[config.mk]
export PLATFORM = asap7
export DESIGN_NAME = multicycle_control
export DESIGN_NICKNAME = d
export VERILOG_FILES = /design/src/rtl/multicycle_control.sv
export SDC_FILE = /design/constraint.sdc
export NUM_CORES = 1
export LEC_CHECK = 0
export ABC_AREA = 1
export BUFFER_PORTS_ARGS = -buffer_cell BUFx2_ASAP7_75t_R
export CAP_MARGIN = 20
export CORE_MARGIN = 1
export CORE_UTILIZATION = 40
export CORNER = TC
export CTS_CLUSTER_DIAMETER = 40
export CTS_CLUSTER_SIZE = 28
export DETAILED_ROUTE_END_ITERATION = 16
export GPL_ROUTABILITY_DRIVEN = 0
export PLACE_DENSITY_LB_ADDON = 0.2
export SLEW_MARGIN = 20
export SYNTH_ARGS = -nofsm -noshare
export SYNTH_HDL_FRONTEND = slang
export SYNTH_SLANG_ARGS = --single-unit
[constraint.sdc]
# times in ps, capacitances in fF
create_clock -name clk -period 701 [get_ports clk]
set_clock_uncertainty 10 [all_clocks]
set_input_delay 140.2 -clock clk [delete_from_list [all_inputs] [get_ports clk]]
set_output_delay 140.2 -clock clk [all_outputs]
set_load 1 [all_outputs]
[src/rtl/multicycle_control.sv]
// rtl/multicycle_control.sv - multi-cycle MIPS control unit FSM
//
// Purpose: sequences FETCH, DECODE, EXEC, MEM and WB for each instruction
// and drives the per-cycle datapath strobes. Memory accesses wait on
// mem_ready with a MEM_TIMEOUT-cycle limit; stall freezes the FSM.
// Optional feature macro: MULTICYCLE_CONTROL_TRAP_EN (undefined encodings
// trap instead of executing as NOP).
//
// Ports:
//   clk, rst                  clock, synchronous active-high reset
//   opcode, funct             IR[31:26] / IR[5:0], used from DECODE onward
//   mem_ready                 memory completes the current access
//   stall                     freeze state and wait counter, mask writes
//   pc_write, pc_write_cond   PC write / branch write gated by ALU zero
//   branch_ne                 invert the zero condition (BNE)
//   pc_source                 00 ALU, 01 ALUOut, 10 jump target, 11 rs
//   ir_write, i_or_d          IR load / memory address from ALUOut
//   mem_read, mem_write       memory strobes
//   reg_write, reg_dst        register write / dest 00 rt, 01 rd, 10 $31
//   mem_to_reg                00 ALUOut, 01 MDR, 10 PC, 11 imm<<16
//   alu_src_a, alu_src_b      A: 0 PC, 1 rs; B: rt, 4, sext imm, imm<<2
//   alu_op                    0 add, 1 sub, 2 funct, 3 immediate logic
//   shamt_sel                 ALU A takes shamt (SLL/SRL)
//   state                     FETCH 0, DECODE 1, EXEC 2, MEM 3, WB 4, TRAP 5
//   mem_fault, trap           timeout pulse / sticky trap flag

module multicycle_control #(
  parameter int MEM_TIMEOUT  = 16,
  parameter int ALU_OP_WIDTH = 2
) (
  input  logic                    clk,
  input  logic                    rst,
  input  logic [5:0]              opcode,
  input  logic [5:0]              funct,
  input  logic                    mem_ready,
  input  logic                    stall,
  output logic                    pc_write,
  output logic                    pc_write_cond,
  output logic                    branch_ne,
  output logic [1:0]              pc_source,
  output logic                    ir_write,
  output logic                    i_or_d,
  output logic                    mem_read,
  output logic                    mem_write,
  output logic                    reg_write,
  output logic [1:0]              reg_dst,
  output logic [1:0]              mem_to_reg,
  output logic                    alu_src_a,
  output logic [1:0]              alu_src_b,
  output logic [ALU_OP_WIDTH-1:0] alu_op,
  output logic                    shamt_sel,
  output logic [2:0]              state,
  output logic                    mem_fault,
  output logic                    trap
);

  typedef enum logic [2:0] {
    S_FETCH  = 3'd0,
    S_DECODE = 3'd1,
    S_EXEC   = 3'd2,
    S_MEM    = 3'd3,
    S_WB     = 3'd4,
    S_TRAP   = 3'd5
  } state_t;

  localparam logic [5:0] OP_RTYPE = 6'h00;
  localparam logic [5:0] OP_J     = 6'h02;
  localparam logic [5:0] OP_JAL   = 6'h03;
  localparam logic [5:0] OP_BEQ   = 6'h04;
  localparam logic [5:0] OP_BNE   = 6'h05;
  localparam logic [5:0] OP_ADDI  = 6'h08;
  localparam logic [5:0] OP_ANDI  = 6'h0C;
  localparam logic [5:0] OP_ORI   = 6'h0D;
  localparam logic [5:0] OP_XORI  = 6'h0E;
  localparam logic [5:0] OP_LUI   = 6'h0F;
  localparam logic [5:0] OP_LW    = 6'h23;
  localparam logic [5:0] OP_SW    = 6'h2B;

  localparam logic [5:0] FN_SLL  = 6'h00;
  localparam logic [5:0] FN_SRL  = 6'h02;
  localparam logic [5:0] FN_JR   = 6'h08;
  localparam logic [5:0] FN_JALR = 6'h09;

  // Counter only needs to reach MEM_TIMEOUT-1: the cycle that would make it
  // MEM_TIMEOUT is the timeout cycle itself.
  localparam int            CW       = (MEM_TIMEOUT > 1) ? $clog2(MEM_TIMEOUT) : 1;
  localparam logic [CW-1:0] CNT_LAST = CW'(MEM_TIMEOUT - 1);

  state_t        state_q, state_d;
  logic [CW-1:0] cnt_q, cnt_d;
  logic          trap_q, trap_d;

  logic dec_rtype, dec_shift, dec_jr, dec_jalr, dec_j, dec_jal;
  logic dec_branch, dec_bne, dec_addi, dec_logi, dec_lui, dec_lw, dec_sw;
  logic dec_valid;
  logic mem_timeout;
  logic [1:0] alu_op_c;

  // Instruction class decode; opcode/funct come straight from the IR,
  // which is stable once ir_write has fired in FETCH.
  always_comb begin
    dec_rtype  = 1'b0;
    dec_shift  = 1'b0;
    dec_jr     = 1'b0;
    dec_jalr   = 1'b0;
    dec_j      = 1'b0;
    dec_jal    = 1'b0;
    dec_branch = 1'b0;
    dec_bne    = 1'b0;
    dec_addi   = 1'b0;
    dec_logi   = 1'b0;
    dec_lui    = 1'b0;
    dec_lw     = 1'b0;
    dec_sw     = 1'b0;
    case (opcode)
      OP_RTYPE: begin
        case (funct)
          FN_SLL, FN_SRL: begin
            dec_rtype = 1'b1;
            dec_shift = 1'b1;
          end
          FN_JR:   dec_jr   = 1'b1;
          FN_JALR: dec_jalr = 1'b1;
          6'h20, 6'h21, 6'h22, 6'h23, 6'h24, 6'h25, 6'h26, 6'h27,
          6'h2A, 6'h2B: dec_rtype = 1'b1;
          default: ;
        endcase
      end
      OP_J:    dec_j   = 1'b1;
      OP_JAL:  dec_jal = 1'b1;
      OP_BEQ:  dec_branch = 1'b1;
      OP_BNE: begin
        dec_branch = 1'b1;
        dec_bne    = 1'b1;
      end
      OP_ADDI: dec_addi = 1'b1;
      OP_ANDI, OP_ORI, OP_XORI: dec_logi = 1'b1;
      OP_LUI:  dec_lui = 1'b1;
      OP_LW:   dec_lw  = 1'b1;
      OP_SW:   dec_sw  = 1'b1;
      default: ;
    endcase
  end

  assign dec_valid = dec_rtype | dec_jr | dec_jalr | dec_j | dec_jal | dec_branch |
                     dec_addi | dec_logi | dec_lui | dec_lw | dec_sw;

  // Ready is checked first in the memory states, so a ready arriving on
  // the timeout cycle completes the access.
  assign mem_timeout = !mem_ready && (cnt_q == CNT_LAST);

  always_comb begin
    state_d       = state_q;
    cnt_d         = '0;
    trap_d        = trap_q;
    pc_write      = 1'b0;
    pc_write_cond = 1'b0;
    branch_ne     = 1'b0;
    pc_source     = 2'b00;
    ir_write      = 1'b0;
    i_or_d        = 1'b0;
    mem_read      = 1'b0;
    mem_write     = 1'b0;
    reg_write     = 1'b0;
    reg_dst       = 2'b00;
    mem_to_reg    = 2'b00;
    alu_src_a     = 1'b0;
    alu_src_b     = 2'b00;
    alu_op_c      = 2'd0;
    shamt_sel     = 1'b0;
    mem_fault     = 1'b0;
    case (state_q)
      S_FETCH: begin
        mem_read  = 1'b1;
        alu_src_b = 2'b01;
        if (mem_ready) begin
          ir_write = 1'b1;
          pc_write = 1'b1;
          state_d  = S_DECODE;
        end else if (mem_timeout) begin
          mem_fault = 1'b1;
          state_d   = S_FETCH;
        end else begin
          cnt_d = cnt_q + 1'b1;
        end
      end
      S_DECODE: begin
        alu_src_b = 2'b11;
        if (dec_valid) begin
          state_d = S_EXEC;
        end else begin
`ifdef MULTICYCLE_CONTROL_TRAP_EN
          state_d = S_TRAP;
          trap_d  = 1'b1;
`else
          state_d = S_FETCH;
`endif
        end
      end
      S_EXEC: begin
        state_d = S_FETCH;
        if (dec_rtype) begin
          alu_src_a = 1'b1;
          alu_op_c  = 2'd2;
          shamt_sel = dec_shift;
          state_d   = S_WB;
        end else if (dec_jr || dec_jalr) begin
          pc_write  = 1'b1;
          pc_source = 2'b11;
          if (dec_jalr) begin
            reg_write  = 1'b1;
            reg_dst    = 2'b01;
            mem_to_reg = 2'b10;
          end
        end else if (dec_j || dec_jal) begin
          pc_write  = 1'b1;
          pc_source = 2'b10;
          if (dec_jal) begin
            reg_write  = 1'b1;
            reg_dst    = 2'b10;
            mem_to_reg = 2'b10;
          end
        end else if (dec_branch) begin
          alu_src_a     = 1'b1;
          alu_op_c      = 2'd1;
          pc_write_cond = 1'b1;
          pc_source     = 2'b01;
          branch_ne     = dec_bne;
        end else if (dec_addi || dec_lw || dec_sw) begin
          alu_src_a = 1'b1;
          alu_src_b = 2'b10;
          state_d   = dec_addi ? S_WB : S_MEM;
        end else if (dec_logi) begin
          alu_src_a = 1'b1;
          alu_src_b = 2'b10;
          alu_op_c  = 2'd3;
          state_d   = S_WB;
        end else if (dec_lui) begin
          state_d = S_WB;
        end
      end
      S_MEM: begin
        i_or_d    = 1'b1;
        mem_read  = dec_lw;
        mem_write = dec_sw;
        if (mem_ready) begin
          state_d = dec_lw ? S_WB : S_FETCH;
        end else if (mem_timeout) begin
          mem_fault = 1'b1;
          state_d   = S_FETCH;
        end else begin
          cnt_d = cnt_q + 1'b1;
        end
      end
      S_WB: begin
        reg_write = 1'b1;
        state_d   = S_FETCH;
        if (dec_rtype) begin
          reg_dst = 2'b01;
        end else if (dec_lw) begin
          mem_to_reg = 2'b01;
        end else if (dec_lui) begin
          mem_to_reg = 2'b11;
        end
      end
`ifdef MULTICYCLE_CONTROL_TRAP_EN
      S_TRAP: state_d = S_TRAP;
`endif
      default: state_d = S_FETCH;
    endcase

    // Stall outranks ready and timeout: hold everything, mask writes.
    if (stall) begin
      state_d       = state_q;
      cnt_d         = cnt_q;
      trap_d        = trap_q;
      pc_write      = 1'b0;
      pc_write_cond = 1'b0;
      ir_write      = 1'b0;
      mem_write     = 1'b0;
      reg_write     = 1'b0;
      mem_fault     = 1'b0;
    end

    // The current state may be mid-instruction; nothing may escape while
    // the reset is being applied.
    if (rst) begin
      pc_write      = 1'b0;
      pc_write_cond = 1'b0;
      branch_ne     = 1'b0;
      pc_source     = 2'b00;
      ir_write      = 1'b0;
      i_or_d        = 1'b0;
      mem_read      = 1'b0;
      mem_write     = 1'b0;
      reg_write     = 1'b0;
      reg_dst       = 2'b00;
      mem_to_reg    = 2'b00;
      alu_src_a     = 1'b0;
      alu_src_b     = 2'b00;
      alu_op_c      = 2'd0;
      shamt_sel     = 1'b0;
      mem_fault     = 1'b0;
    end
  end

  always_ff @(posedge clk) begin
    if (rst) begin
      state_q <= S_FETCH;
      cnt_q   <= '0;
      trap_q  <= 1'b0;
    end else begin
      state_q <= state_d;
      cnt_q   <= cnt_d;
      trap_q  <= trap_d;
    end
  end

  assign alu_op = ALU_OP_WIDTH'(alu_op_c);
  assign state  = state_q;
  assign trap   = trap_q & ~rst;

endmodule

* Yosys cells after proc, flatten, opt, wreduce, memory -nomap -nowiden
Index checks and enable logic that the tools add are counted.
Word-level totals: flip-flop bits (word level) 7, input port bits 16, output and inout port bits 25
Operators by class: add/sub/neg operators 1, equality and inequality tests 29, muxes and demuxes 126, bitwise logic cells 10, reductions and logical operators 14
Operators with widths (count):
- equality test 6 bit, second input constant | 12
- two-way mux 1 bit | 71
- two-way mux 2 bit | 33
- equality test 6 x 4 -> 1 bit, second input constant | 7
- two-way mux 3 bit | 12
- equality test 6 x 2 -> 1 bit, second input constant | 3
- equality test 6 x 3 -> 1 bit, second input constant | 2
- zero test 6 bit | 2
- two-way mux 4 bit | 3
- one-hot mux 3 bit (4 select lines) | 1
- OR reduction 12 bit | 1
- OR 1 bit | 10
- one-hot mux 2 bit (2 select lines) | 2
- equality test 3 x 2 -> 1 bit, second input constant | 2
- one-hot mux 1 bit (2 select lines) | 3
- one-hot mux 2 bit (3 select lines) | 1
- OR reduction 2 bit | 3
- adder 4 x 1 -> 4 bit, second input constant | 1
- equality test 4 bit, second input constant | 1
- logical OR 1 bit | 4
- equality test 3 x 1 -> 1 bit, second input constant | 1
- equality test 3 bit, second input constant | 1
- zero test 3 bit | 1
- OR reduction 3 bit | 1
- other kinds (2) | 2

* Longest topological paths before layout
depth after elaboration 16, depth in mapped cells 7

* Least setup slack after synthesis
No wires, ideal clock.
kind input -> output, from input opcode[5], to output pc_write, data arrival time 287.2 ps, slack 263.6 ps, stages on the path 7, cell sequence NOR2x2 NAND2x2 NOR2x2 OAI21x1 NAND2x2 NOR2x2 AO21x2
Between the ends: longest elaborated chain between the ends 9, elaborated cells between the ends (all ways) 16, those cells by class 2 x eq/ne; 11 x mux; 3 x reduce/logical
Ends and longest elaborated chain:
- start: declaration | RTL line 33 | input logic [5:0] opcode,
- equality test 6 x 2 -> 1 bit | RTL line 115 | case (opcode)
- two-way mux 1 bit | RTL line 115
- logical OR 1 bit | RTL line 215 | end else if (dec_j || dec_jal) begin
- two-way mux 1 bit | RTL line 215
- two-way mux 1 bit | RTL line 207 | end else if (dec_jr || dec_jalr) begin
- two-way mux 1 bit * | RTL line 202 | if (dec_rtype) begin
- one-hot mux 1 bit (2 select lines) * | RTL line 172 | case (state_q)
- two-way mux 1 bit * | RTL line 273 | if (stall) begin
- two-way mux 1 bit * | RTL line 287 | if (rst) begin
- end: declaration | RTL line 37 | output logic pc_write,
Every way passes the cells marked *; elsewhere a longest branch is shown, timed or not.

* Worst setup path after layout
from input opcode[2], to output pc_write
The elaborated chain is that of the path after synthesis.

==> impl_summary.txt <==
----------------------------------------------------
[STA]
  Final critical delay including setup and external delays ... 488 ps
  Worst relative slew slack ... 0.790
  Fin. max-slew vios ... 0
  Worst slew pin tran ... 67.2 ps
  Total Negative Setup Slacks ... 0 ps
  RSZ-0062 raised after global routing ... false
  Number of setup violations in the final report ... 0
  Upper clock frequency limit ... 2050 MHz
  Ratio of final minimum period to clock period ... 0.696
  Number of hold violations in the final report ... 0

[Worst hold path]
  Startpoint of the worst hold path ... cnt_q[2]
  Classification of the worst-slack hold path ... flop to flop
  End of the worst hold path ... cnt_q[2]
  Hold Path Stages ... 2

[Critical path]
  Most Frequent Cell on Critical Path ... NOR2x2_ASAP7_75t_R
  Start of the worst register-to-register path ... state[2]
  Highest cell delay on the worst timing path ... 32 ps
  Critical Setup Path Class ... input port to output port
  Critical path required time ... 551 ps
  R2R Setup Slk ... 467 ps
  Worst setup path startpoint ... opcode[2]
  Category of cells accounting for the largest share of critical-path delay ... simple AND/OR/NAND/NOR gates
  Type of origin of the critical path ... input port
  Cells traversed along the worst timing path ... BUFx2 -> NOR2x2 -> INVx3 -> NOR2x2 -> OAI21x1 -> NAND2x2 -> NOR2x2 -> AO21x2 -> BUFx2
  Crit end category ... output port
  Number of buffer and inverter instances along the worst setup path ... 3
  Cell with the largest stage delay on the worst path ... NAND2x2_ASAP7_75t_R
  Reg-to-reg critical path endpoint ... cnt_q[1]
  Cell depth of the worst flop-to-flop path ... 6
  Arrival time at the worst endpoint ... 338 ps
  CP Max Fanout ... 6

[Global routing]
  First-pass GRT wire length ... 540 um
  Congestion Overflow GR ... 0
  Overall global routing resource usage ... 0.0632
  Largest net degree at the start of global routing ... 10
  Via count of the first global-routing pass ... 1287

[Route]
  Total number of vias ... 1281
  Number of design rule violations left after detail routing ... 0
  TritonRoute pass-1 iters ... 2
  Routed Wire Length ... 314 um
  Mean number of vias per cell ... 5.57
  Detailed router's first-iteration violation count ... 4
  Antenna-violating nets left ... 0
  Drt wl/cell ... 1.37 um

[Floorplanning]
  X dimension of the die ... 8.05 um
  Starting Density ... 0.412
  Core Footprint ... 35.6 um^2
  Floorplan row count ... 22
  Floorplan die height ... 8.05 um
  Die area ... 64.8 um^2
  Top Ports ... 41

[Place]
  Half-perimeter wire length after detailed placement ... 284 um
  Placed Instances ... 226
  Port-buffer cells ... 39

[Cells and area]
  Reg area ... 2.04 um^2
  Filler cell count in the final layout ... 230
  Final design utilization ... 0.529
  Area of the multi-input gates ... 11.1 um^2
  Number of nets in the finished design ... 203
  Area Growth Syn to Fin ... 28.7%
  Fraction of final layout cells with drive strength greater than 1 ... 0.392
  Antenna diode count ... 0
  Filler-free cell count of the finished design ... 230

[Clocking]
  Number of buffers inserted by hold repair at cts ... 0
  Clock tree root driver cell ... BUFx2_ASAP7_75t_R
  Post-cts sizing count ... 0
  TritonCTS sink count ... 7
  Clock buffer depth ... 2
  Number of H-tree levels ... 1
  Clock transition at the registers of the reported paths ... 16 ps
  Post-CTS setup repair buffer count ... 0
  Clock buffers created by TritonCTS ... 3
  Source-to-sink clock delay at the later pin of the worst-skew pair ... 37 ps
  Clock tree from TritonCTS ... done

[Synthesis]
  Number of synthesized register bits ... 7
  Count of distinct cell types in the synthesized netlist ... 31
  Number of warnings reported in the yosys synthesis log ... 1
  Nets in the synthesized netlist ... 161
  Post-synthesis area per instance ... 0.101 um^2
  Sequential-to-total area share from yosys stat ... 0.139
  Async set-reset flop share out of synthesis ... 0
  Synth Instances ... 145
  Most frequently used flop master after synthesis ... DFFHQNx1_ASAP7_75t_R
  Total standard cell area after synthesis ... 14.7 um^2

[Run status]
  Status ... complete, no violations

[Power and ir drop]
  Static leakage ... 15.9 nW
  Power per Cell Area ... 2000 mW/mm^2
  Overall power of the completed layout ... 0.0377 mW
  Worst ir drop on vdd ... 0.000434 V

[Run]
  Number of max-capacitance violations reported ... 0

----------------------------------------------------
## per-layer routing
metal / GRT usage / vias up / routed length [um]
M3: 0.131 / 67 / 159
M5: 0.0258 / 0 / 16
M4: 0.0233 / 26 / 29
M1: - / 549 / -
M7: 0 / - / 0
M2: 0.128 / 639 / 109
M6: 0 / 0 / 0
## logic make-up after synthesis
kind of cell | synth area share
other | 0.00299
AND/OR/NAND/NOR | 0.491
AO/OA/AOI/OAI | 0.253
XOR/XNOR | 0.0109
buffers and inverters | 0.103
flip-flops | 0.139
## synth_stat cells (2+ instances only)
library cell	n	share of area
INVx1_ASAP7_75t_R	24	0.072
INVx2_ASAP7_75t_R	3	0.012
DFFHQNx1_ASAP7_75t_R	7	0.14
OR2x2_ASAP7_75t_R	3	0.018
OR3x1_ASAP7_75t_R	5	0.030
OA211x2_ASAP7_75t_R	2	0.016
AND2x2_ASAP7_75t_R	3	0.018
AOI21x1_ASAP7_75t_R	8	0.064
AND3x1_ASAP7_75t_R	12	0.072
NAND2x2_ASAP7_75t_R	2	0.020
AO22x1_ASAP7_75t_R	2	0.018
NOR2x1_ASAP7_75t_R	20	0.12
OAI21x1_ASAP7_75t_R	8	0.064
OA21x2_ASAP7_75t_R	7	0.049
NAND2x1_ASAP7_75t_R	19	0.11
NOR2x2_ASAP7_75t_R	5	0.050
## power breakdown
| group | internal [mW] | total (mW) | switching [mW] |
|---|---|---|---|
| registers | 0.0125 | 0.0132 | 0.000725 |
| clock network | 0.00574 | 0.0103 | 0.00451 |
| logic | 0.00559 | 0.0142 | 0.00859 |
| total | 0.0238 | 0.0377 | 0.0138 |
## worst max path at each step
stage / end / slack (ps) / depth (start not counted)
after floorplan: pc_write / 264 / 7
after global placement: pc_write / 215 / 9
after detailed placement: pc_write / 212 / 9
after CTS: pc_write / 212 / 9
after global routing: pc_write / 203 / 9
final: pc_write / 213 / 9
## tightest hold or removal path, cell delays in order (launching register included)
cell and delay [ps]:
DFFHQNx1_ASAP7_75t_R 52, AO22x1_ASAP7_75t_R 25, NOR2x1_ASAP7_75t_R 11
## stage by stage
stage | setup WS, ps | instance area (um^2) | hold WS [ps]
6_report | 213 | 18.9 | 64.0
5_1_grt | 203 | 18.9 | 65.3
4_1_cts | 212 | 18.9 | 63.8
3_5_place_dp | 212 | 18.6 | 63.0
3_3_place_gp | 215 | 18.6 | 62.4
2_1_floorplan | 264 | 14.7 | 60.0
## final cells by class
class / instances / area share
clock buffer: 4 / 0.0155
inverter: 28 / 0.0688
multi-input combinational: 107 / 0.586
sequential: 7 / 0.108
tap: 44 / 0.0681
tie: 1 / 0.00232
timing repair buffer: 39 / 0.151
## state kept, by name (all words and copies together) (netlist names)
| signal | count |
|---|---|
| cnt_q | 4 |
| state | 3 |
## placed cells by master (no fill, tap or decap), types with 2 or more instances in the layout
cell,count
BUFx2_ASAP7_75t_R,43
NAND2x2_ASAP7_75t_R,2
NOR2x1_ASAP7_75t_R,20
DFFHQNx1_ASAP7_75t_R,7
OA211x2_ASAP7_75t_R,2
AND2x2_ASAP7_75t_R,3
INVx1_ASAP7_75t_R,24
OA21x2_ASAP7_75t_R,7
INVx2_ASAP7_75t_R,3
AND3x1_ASAP7_75t_R,12
OR2x2_ASAP7_75t_R,3
AO22x1_ASAP7_75t_R,2
OAI21x1_ASAP7_75t_R,8
NAND2x1_ASAP7_75t_R,19
NOR2x2_ASAP7_75t_R,5
OR3x1_ASAP7_75t_R,5
AOI21x1_ASAP7_75t_R,8
(Power assumes the default switching activity.)
